--- src/rtl/piso_shift_tx_pkg.sv ---
// rtl/piso_shift_tx_pkg.sv - shared state encoding and counter width helper for piso_shift_tx
package piso_shift_tx_pkg;

   typedef enum logic [1:0] {
      ST_IDLE   = 2'd0,
      ST_SHIFT  = 2'd1,
      ST_PARITY = 2'd2
   } state_t;

   // Bit counter width; one bit minimum so WIDTH=2 still gets a real register.
   function automatic int cnt_w(input int width);
      return (width > 2) ? $clog2(width) : 1;
   endfunction

endpackage

--- src/rtl/piso_shift_tx_if.sv ---
// rtl/piso_shift_tx_if.sv - load handshake and serial output bundle for piso_shift_tx
interface piso_shift_tx_if #(
   parameter int WIDTH = 4
);
   logic             load_valid;
   logic [WIDTH-1:0] load_data;
   logic             load_ready;
   logic             s_out;
   logic             s_valid;
   logic             busy;
   logic             done;

   modport master (
      output load_valid, load_data,
      input  load_ready, s_out, s_valid, busy, done
   );

   modport slave (
      input  load_valid, load_data,
      output load_ready, s_out, s_valid, busy, done
   );
endinterface

--- src/rtl/piso_bit_cnt.sv ---
// rtl/piso_bit_cnt.sv - frame bit counter with sync zero, enable and last-bit flag
module piso_bit_cnt
   import piso_shift_tx_pkg::*;
#(
   parameter int WIDTH = 4,
   parameter int CNT_W = cnt_w(WIDTH)
) (
   input  logic clk,
   input  logic clear,
   input  logic i_zero,
   input  logic i_en,
   output logic o_last
);
   logic [CNT_W-1:0] r_count;

   // Index of the bit currently on the line; zeroing wins over counting.
   always_ff @(posedge clk or posedge clear) begin
      if (clear) begin
         r_count <= '0;
      end else if (i_zero) begin
         r_count <= '0;
      end else if (i_en) begin
         r_count <= r_count + CNT_W'(1);
      end
   end

   assign o_last = (r_count == CNT_W'(WIDTH - 1));
endmodule

--- src/rtl/piso_shift_tx.sv ---
// rtl/piso_shift_tx.sv - PISO transmitter top: FSM, shift register, parity stage under PISO_PARITY_BIT_EN
module piso_shift_tx
   import piso_shift_tx_pkg::*;
#(
   parameter int WIDTH     = 4,
   parameter bit MSB_FIRST = 1'b1
) (
   input  logic            clk,
   input  logic            clear,
   piso_shift_tx_if.slave  bus
);
   localparam int CNT_W = cnt_w(WIDTH);

   state_t           r_state;
   state_t           w_next;
   logic [WIDTH-1:0] r_shift;
   logic [WIDTH-1:0] w_shift_nxt;
   logic             r_sout;
   logic             w_sout_nxt;
   logic             r_valid;
   logic             w_last;
   logic             w_ready;
   logic             w_done;
   logic             w_load;
   logic             w_cnt_zero;
   logic             w_cnt_en;
   logic             w_first_bit;
   logic             w_next_bit;
   logic [WIDTH-1:0] w_load_rest;
   logic [WIDTH-1:0] w_shift_adv;
`ifdef PISO_PARITY_BIT_EN
   logic             r_par;
   logic             w_par_nxt;
`endif

   // Bit ordering: the register always holds the not-yet-sent bits, next one at the exit end.
   assign w_first_bit = MSB_FIRST ? bus.load_data[WIDTH-1] : bus.load_data[0];
   assign w_load_rest = MSB_FIRST ? (bus.load_data << 1) : (bus.load_data >> 1);
   assign w_next_bit  = MSB_FIRST ? r_shift[WIDTH-1] : r_shift[0];
   assign w_shift_adv = MSB_FIRST ? (r_shift << 1) : (r_shift >> 1);

   piso_bit_cnt #(
      .WIDTH (WIDTH),
      .CNT_W (CNT_W)
   ) u_bit_cnt (
      .clk    (clk),
      .clear  (clear),
      .i_zero (w_cnt_zero),
      .i_en   (w_cnt_en),
      .o_last (w_last)
   );

   // Next state, handshake, done pulse and next serial bit.
   always_comb begin
      w_next      = r_state;
      w_ready     = 1'b0;
      w_done      = 1'b0;
      w_load      = 1'b0;
      w_sout_nxt  = 1'b0;
      w_shift_nxt = '0;
`ifdef PISO_PARITY_BIT_EN
      w_par_nxt   = r_par;
`endif

      case (r_state)
         ST_IDLE:   w_ready = 1'b1;
         ST_SHIFT: begin
`ifndef PISO_PARITY_BIT_EN
            w_ready = w_last;
            w_done  = w_last;
`endif
         end
         ST_PARITY: begin
`ifdef PISO_PARITY_BIT_EN
            w_ready = 1'b1;
            w_done  = 1'b1;
`endif
         end
         default:   w_ready = 1'b0;
      endcase

      w_load = bus.load_valid && w_ready && !clear;

      case (r_state)
         ST_IDLE:   if (w_load) w_next = ST_SHIFT;
         ST_SHIFT: begin
            if (w_last) begin
`ifdef PISO_PARITY_BIT_EN
               w_next = ST_PARITY;
`else
               w_next = w_load ? ST_SHIFT : ST_IDLE;
`endif
            end
         end
         ST_PARITY: w_next = w_load ? ST_SHIFT : ST_IDLE;
         default:   w_next = ST_IDLE;
      endcase

      if (w_load) begin
         w_sout_nxt  = w_first_bit;
         w_shift_nxt = w_load_rest;
`ifdef PISO_PARITY_BIT_EN
         w_par_nxt   = ^bus.load_data;
`endif
      end else if (w_next == ST_SHIFT) begin
         w_sout_nxt  = w_next_bit;
         w_shift_nxt = w_shift_adv;
`ifdef PISO_PARITY_BIT_EN
      end else if (w_next == ST_PARITY) begin
         w_sout_nxt  = r_par;
`endif
      end

      w_cnt_zero = w_load || (w_next != ST_SHIFT);
      w_cnt_en   = (r_state == ST_SHIFT);
   end

   // State and registered serial outputs; clear aborts any frame immediately.
   always_ff @(posedge clk or posedge clear) begin
      if (clear) begin
         r_state <= ST_IDLE;
         r_shift <= '0;
         r_sout  <= 1'b0;
         r_valid <= 1'b0;
`ifdef PISO_PARITY_BIT_EN
         r_par   <= 1'b0;
`endif
      end else begin
         r_state <= w_next;
         r_shift <= w_shift_nxt;
         r_sout  <= w_sout_nxt;
         r_valid <= (w_next != ST_IDLE);
`ifdef PISO_PARITY_BIT_EN
         r_par   <= w_par_nxt;
`endif
      end
   end

   assign bus.load_ready = w_ready && !clear;
   assign bus.s_out      = r_sout;
   assign bus.s_valid    = r_valid;
   assign bus.busy       = (r_state != ST_IDLE);
   assign bus.done       = w_done;
endmodule

--- src/flat_wrapper.sv ---
// flat-port wrapper written by rule: the top's interface ports become plain ports
module piso_shift_tx_flat import piso_shift_tx_pkg::*;
#(
   parameter int WIDTH     = 4,
   parameter bit MSB_FIRST = 1'b1
)
  (clk, clear, bus_load_valid, bus_load_data, bus_load_ready, bus_s_out, bus_s_valid, bus_busy, bus_done);
  piso_shift_tx_if #(.WIDTH(WIDTH)) bus_i ();
  input  logic clk;
  input  logic clear;
  input wire logic [$bits(bus_i.load_valid)-1:0] bus_load_valid;
  input wire logic [$bits(bus_i.load_data)-1:0] bus_load_data;
  output wire logic [$bits(bus_i.load_ready)-1:0] bus_load_ready;
  output wire logic [$bits(bus_i.s_out)-1:0] bus_s_out;
  output wire logic [$bits(bus_i.s_valid)-1:0] bus_s_valid;
  output wire logic [$bits(bus_i.busy)-1:0] bus_busy;
  output wire logic [$bits(bus_i.done)-1:0] bus_done;
  assign bus_i.load_valid = bus_load_valid;
  assign bus_i.load_data = bus_load_data;
  assign bus_load_ready = bus_i.load_ready;
  assign bus_s_out = bus_i.s_out;
  assign bus_s_valid = bus_i.s_valid;
  assign bus_busy = bus_i.busy;
  assign bus_done = bus_i.done;
  piso_shift_tx #(.WIDTH(WIDTH), .MSB_FIRST(MSB_FIRST)) u_core (.clk(clk), .clear(clear), .bus(bus_i));
endmodule
--- config.mk ---
export PLATFORM = ihp-sg13g2
export DESIGN_NAME = piso_shift_tx_flat
export DESIGN_NICKNAME = d
export VERILOG_FILES = /design/src/rtl/piso_shift_tx_pkg.sv /design/src/rtl/piso_shift_tx_if.sv /design/src/rtl/piso_bit_cnt.sv /design/src/rtl/piso_shift_tx.sv /design/src/flat_wrapper.sv
export SDC_FILE = /design/constraint.sdc
export NUM_CORES = 1
export LEC_CHECK = 0
export BUFFER_PORTS_ARGS = -buffer_cell sg13g2_buf_2
export CORE_AREA = 18 18 81 84
export DETAILED_ROUTE_END_ITERATION = 8
export DIE_AREA = 0 0 99 102
export SETUP_SLACK_MARGIN = 0.3
export SYNTH_ARGS = -nofsm -noshare
export SYNTH_HDL_FRONTEND = slang
export SYNTH_SLANG_ARGS = --single-unit
--- constraint.sdc ---
create_clock -name clk -period 2.4 [get_ports clk]
set_clock_uncertainty 0.2 [all_clocks]
set_input_delay 0.24 -clock clk [delete_from_list [all_inputs] [get_ports clk]]
set_output_delay 0.24 -clock clk [all_outputs]
set_load 0.05 [all_outputs]
==> run summary, run 1 <==
clock share of power: 0.122
routability cong.: 0.463
Power, Total: 423 µW
Internal: 296 µW
final count of hold timing violations: 0
Leak: 209 nW
die area: 10100 µm²
ys flop type: dfrbpq_1
Max transition margin: 0.928
share of cells above drive strength 1: 0.436
CTS tree: built
initial core utilization: 0.138
Layout Nets: 47
Crit Path Category: reg -> out
Worst-Margin Slew: 182 ps
CTS Hold Buffers Added: 0
Synth top cells by count: dfrbpq_1, and2_1, mux2_1, and3_1, nand2_2
htree depth: 1
largest net degree at the start of global routing: 9
max-cap check violation count: 0
Synth cell types: 12
WL/cell: 23.8 µm
Cells after DPL: 35
Synth top area share: 0.622
Switching Share: 0.300
initial antenna violation count: 0
Worst setup EP type: primary output
vias per inst: 4.97
most common cell in the netlist: dfrbpq_1
critical path arrival: 680 ps
switching power: 127 µW
pwr dens: 625 nW/µm²
data required time of the critical path: 1960 ps
mux share of post-synthesis cell area: 0.0987
grt total ovfl: 0
Skew-Pair Late Insertion Delay: 150 ps
top cells by area, synth: dfrbpq_1, mux2_1, and2_1, and3_1, nand2_2
first-pass GRT wire length: 1370 µm
remaining antenna violation count after routing: 0
Max Clk Rate: 889 MHz
CTS root buf: buf_2
core area: 4010 µm²
n_taps: 0
syn_nets: 32
vias in the first global route: 206
post-route DRC violation count: 0
fill cell count: 301
DP HPWL: 764 µm
die width: 99 µm
status: completed
Initial DRC Count: 8
area grow syn2layout: 22.7%
CTS buffer count: 3
# diodes: 0
Final min period: 1120 ps
TNS Setup: 0 ps
total track usage: 0.0147
Slew Limit Fails: 0
CP max-delay cell: dfrbpq_1
Row Count: 17
maximum buffer depth of the clock tree: 2
Mapped Cells: 25
sequential share of the synthesized area: 0.622
Post-CTS Repair Setup Buffers: 0
startpoint types: flip-flop
Avg Inst Size Synth: 22.1 µm²
flops & latches, synth: 7
die height: 102 µm
synthesized area: 552 µm²
Comb pwr share: 0.335
Simple-Gate Fraction of Synth Area: 0.191
Place WS: 1430 ps
part of the power in registers: 0.543
Max stage delay on crit path: 250 ps
fin util: 0.169
CTS sink count: 7
RSZ-0062 raised after global routing: no
largest family of logic cells by synthesized area: simple AND/OR/NAND/NOR gates
DR vias: 194
final setup violation count: 0
CP Cell Sequence: and3_1 > buf_2
worst min-delay path class: in -> reg
Final Non-Filler Cells: 39
Final Cycle Share: 0.469
post-CTS resize count: 0
count of buffers from port buffering: 11
maximum vdd ir drop: 2.86 mV
pins over their fanout limit: 0
synth warn: 1
largest area contributor in the netlist: dfrbpq_1
Compound-Gate Fraction of Synth Area: 0.0395
DRT Wirelength: 930 µm
Ports: 12
Worst-path clk slew: 50 ps
xor-xnor portion of the synthesized cell area: 0.0263
Worst Setup Slack, final: 1280 ps
crit-path max FO: 8
Pre-antenna DRT Iters: 2
-- per-stage QoR --
stage | instance area, µm² | hold slack, ps
finish | 677 | 39.6
global route | 677 | 24.3
CTS | 677 | 33.9
detailed placement | 644 | 94.2
global placement | 644 | 91.2
floorplan | 552 | 73.4
-- state kept, by name, summed over array words and instances, names as in the netlist --
| register | flops |
|---|---|
| u_core.u_bit_cnt.r_count | 2 |
| u_core.r_shift | 3 |
| u_core.bus.s_valid | 1 |
| u_core.bus.s_out | 1 |
-- per-layer routing --
layer   up-vias  track usage  wire length [µm]
Metal5        -            0                 0
Metal4        0            0                 7
Metal3        2       0.0264               395
Metal2       78       0.0329               527
Metal1      114            -                 -
-- cell type report --
cell class / count / area, µm² / share of cell area
sequential: 7 / 343 / 0.507
clock inverter: 1 / 5.44 / 0.00804
clock buffer: 3 / 27.2 / 0.0402
multi-input combinational: 16 / 196 / 0.290
timing repair buffer: 11 / 99.8 / 0.147
inverter: 1 / 5.44 / 0.00804
-- placed cells by master, fill, tap and decap left out --
master and count:
nor2b_2 1, buf_2 14, mux2_1 3, and3_1 2, and2_1 4, dfrbpq_1 7, a21oi_1 1, nand2_2 2
a21o_1 1, nor2b_1 1, xor2_1 1, inv_1 2
-- worst max-delay path: cells and delay by family (launching register included) --
family,cells,cell delay [ps]
flip-flops,1,250
AND/OR/NAND/NOR,1,140
buffers and inverters,1,140
-- path summary, 6_finish.rpt --
| path | from | endpoint | slack [ps] | cells after the start |
|---|---|---|---|---|
| max | u_core.bus.s_valid | bus_done | 1280 | 2 |
| min | bus_load_data[0] | u_core.r_shift[1] | 40 | 2 |
| max reg2reg | u_core.u_bit_cnt.r_count[0] | u_core.r_shift[2] | 1550 | 3 |
| min reg2reg | u_core.u_bit_cnt.r_count[0] | u_core.u_bit_cnt.r_count[0] | 100 | 1 |
| max in group asynchronous | clear | u_core.bus.s_out | 1720 | 2 |
| min in group asynchronous | clear | u_core.r_shift[2] | 250 | 2 |
-- power groups by stage --
stage / combinational, mW / clock, mW / sequential, mW
detailed placement: 0.145 / 0 / 0.233
global placement: 0.145 / 0 / 0.232
finish: 0.142 / 0.0517 / 0.230
CTS: 0.145 / 0.0542 / 0.231
global route: 0.150 / 0.0617 / 0.234
floorplan: 0.0935 / 0 / 0.250
-- logic make-up after synthesis --
group	after synthesis
compound gates	2
buf+inv	2
mux	3
xor+xnor	1
flops	7
simple gates	10
(Power assumes the default switching activity.)
==> inputs of run 2 (changes only) <==
Settings changed: ABC_AREA from default to 1.
Clock period 2.4 ns to 1.05 ns, I/O delays scaled along.
==> run summary, run 2 <==
Initial DRC Count: 21
WL Metal3: 499 µm
hold path cells: 2
most common cell after layout, fill and taps aside: buf_2
data required time of the critical path: 740 ps
vias in the first global route: 303
largest area contributor in the netlist: dfrbpq_1
share of cells above drive strength 1: 0.509
Synth cell types: 10
first-pass GRT wire length: 1990 µm
Metal2 WL: 647 µm
syn_nets: 38
Crit Path Category: reg -> out
die area: 10100 µm²
CTS tree: built
Leak: 201 nW
die height: 102 µm
max reg flops: 3
startpoint types: flip-flop
ys flop type: dfrbpq_1
Avg Inst Size Synth: 17.7 µm²
Max transition margin: 0.941
pwr dens: 1480 nW/µm²
core area: 4010 µm²
DP HPWL: 868 µm
worst flop-to-flop path startpoint: u_core.u_bit_cnt.r_count[0]
WL/cell: 21.3 µm
synth warn: 1
routability cong.: 0.492
DR vias: 270
crit-path most repeated cell: nand2_2
synthesized area: 548 µm²
RSZ-0062 raised after global routing: yes
Final Non-Filler Cells: 55
RR Endpoint: u_core.r_shift[2]
CTS buffer count: 3
TNS Setup: 0 ps
final setup violation count: 0
Hold Crit Start: clear
htree depth: 1
Buf/Inv on CP: 2
Worst-path clk slew: 50 ps
Final Cycle Share: 0.914
post-route DRC violation count: 0
Pre-antenna DRT Iters: 4
commonest cells after routing, fill and taps aside: buf_2, buf_8, nand2_1, buf_1, inv_1
crit-path max FO: 2
Max Clk Rate: 1040 MHz
CP max-delay cell: dfrbpq_2
Worst-Margin Slew: 148 ps
Power, Total: 1.31 mW
failing checks: negative hold slack
vias per inst: 4.91
Crit path max-delay family: flip-flops
status: finished with violations
Row Count: 17
Max stage delay on crit path: 200 ps
Final min period: 959 ps
grt total ovfl: 0
pins over their fanout limit: 0
initial antenna violation count: 0
Largest Register: u_core.r_shift
worst min-delay path class: in -> reg
Worst Hold End: u_core.r_shift[1]
CTS sink count: 7
area grow syn2layout: 61.6%
largest net degree at the start of global routing: 7
initial core utilization: 0.137
Synth top area share: 0.626
# diodes: 0
final hold slack: -90.1 ps
CTS root buf: buf_2
DRT Wirelength: 1170 µm
die width: 99 µm
Cells after DPL: 42
worst reg2reg path depth: 6
Synth top cells by count: dfrbpq_1, nand2_1, nor2_1, inv_1, nand4_1
count of buffers from port buffering: 11
DR WL Metal4: 25 µm
Layout Nets: 63
Slew Limit Fails: 0
CP Cell Sequence: nand2_2 > nand2_2 > inv_4 > nor2_2 > buf_8
flop-to-flop setup slack: 130 ps
final count of hold timing violations: 5
remaining antenna violation count after routing: 0
n_taps: 0
Skew-Pair Late Insertion Delay: 150 ps
fill cell count: 292
max-cap check violation count: 0
most common cell in the netlist: dfrbpq_1
maximum buffer depth of the clock tree: 2
flops & latches, synth: 7
Mapped Cells: 31
critical path arrival: 650 ps
top cells by area, synth: dfrbpq_1, nand2_1, nor2_1, nand4_1, inv_1
Worst setup EP type: primary output
total track usage: 0.0198
Ports: 12
Regs by FF count: u_core.r_shift (3), u_core.u_bit_cnt.r_count (2)
maximum vdd ir drop: 4.51 mV
sequential share of the synthesized area: 0.626
-- run 2: cell types whose count changed after synthesis, moves of 2 or more --
cell     previous run  this run
nand2_1             0         6
nor2_1              0         5
and2_1              4         0
inv_1               1         4
mux2_1              3         0
nand4_1             0         3
and3_1              2         0
-- run 2: how the worst max path moves through the flow --
stage	startpoint	endpoint	slack (ps)	cells after the start
after global routing	u_core.u_bit_cnt.r_count[0]	bus_load_ready	30	5
after detailed placement	u_core.u_bit_cnt.r_count[0]	bus_load_ready	130	5
after global placement	u_core.u_bit_cnt.r_count[0]	bus_load_ready	160	5
after floorplan	u_core.bus.s_valid	bus_load_ready	190	3
after CTS	u_core.u_bit_cnt.r_count[0]	bus_load_ready	80	5
final	u_core.u_bit_cnt.r_count[0]	bus_load_ready	90	5
-- run 2: repair_timing --
action,in CTS,in global routing
endpoints found under the setup margin,11,11
pin swaps,5,1
endpoints found under the hold margin,5,5
gates cloned,0,0
setup buffers,7,2
gates resized for setup,18,2
-- run 2: where the power goes --
| group | total, mW | switching, mW | internal (mW) |
|---|---|---|---|
| registers | 0.521 | 0.0318 | 0.490 |
| logic | 0.667 | 0.309 | 0.357 |
| clock network | 0.120 | 0.0605 | 0.0592 |
| total | 1.31 | 0.402 | 0.906 |
-- run 2: cell families (layout without fill, tap and decap cells) --
| logic type | after synthesis | after routing | synth area share |
|---|---|---|---|
| buf+inv | 6 | 30 | 0.0728 |
| flops | 7 | 7 | 0.626 |
| compound gates | 1 | 1 | 0.0166 |
| simple gates | 17 | 17 | 0.285 |
-- run 2: through the flow --
stage               utilization  hold slack [ps]  setup slack [ps]  area, µm²
floorplan                     -            -36.2               187        557
global placement          0.164             66.0               161        657
detailed placement        0.164             68.4               128        657
CTS                       0.213            -93.4              80.0        855
global route              0.221             -102              30.4        885
finish                    0.221            -90.1              90.6        885
-- run 2: metal layers --
layer / GRT usage / vias to the layer above / part of all wire
Metal5: 0 / - / 0
Metal4: 0 / 0 / 0.021
Metal3: 0.0334 / 10 / 0.43
Metal2: 0.0470 / 109 / 0.55
Metal1: - / 151 / -
-- run 2: cell type report --
type,count,area (µm²),share of cell area
clock buffer,3,27.2,0.0307
clock inverter,1,5.44,0.00615
inverter,5,32.7,0.0369
multi-input combinational,18,176,0.199
sequential,7,348,0.393
timing repair buffer,21,296,0.334
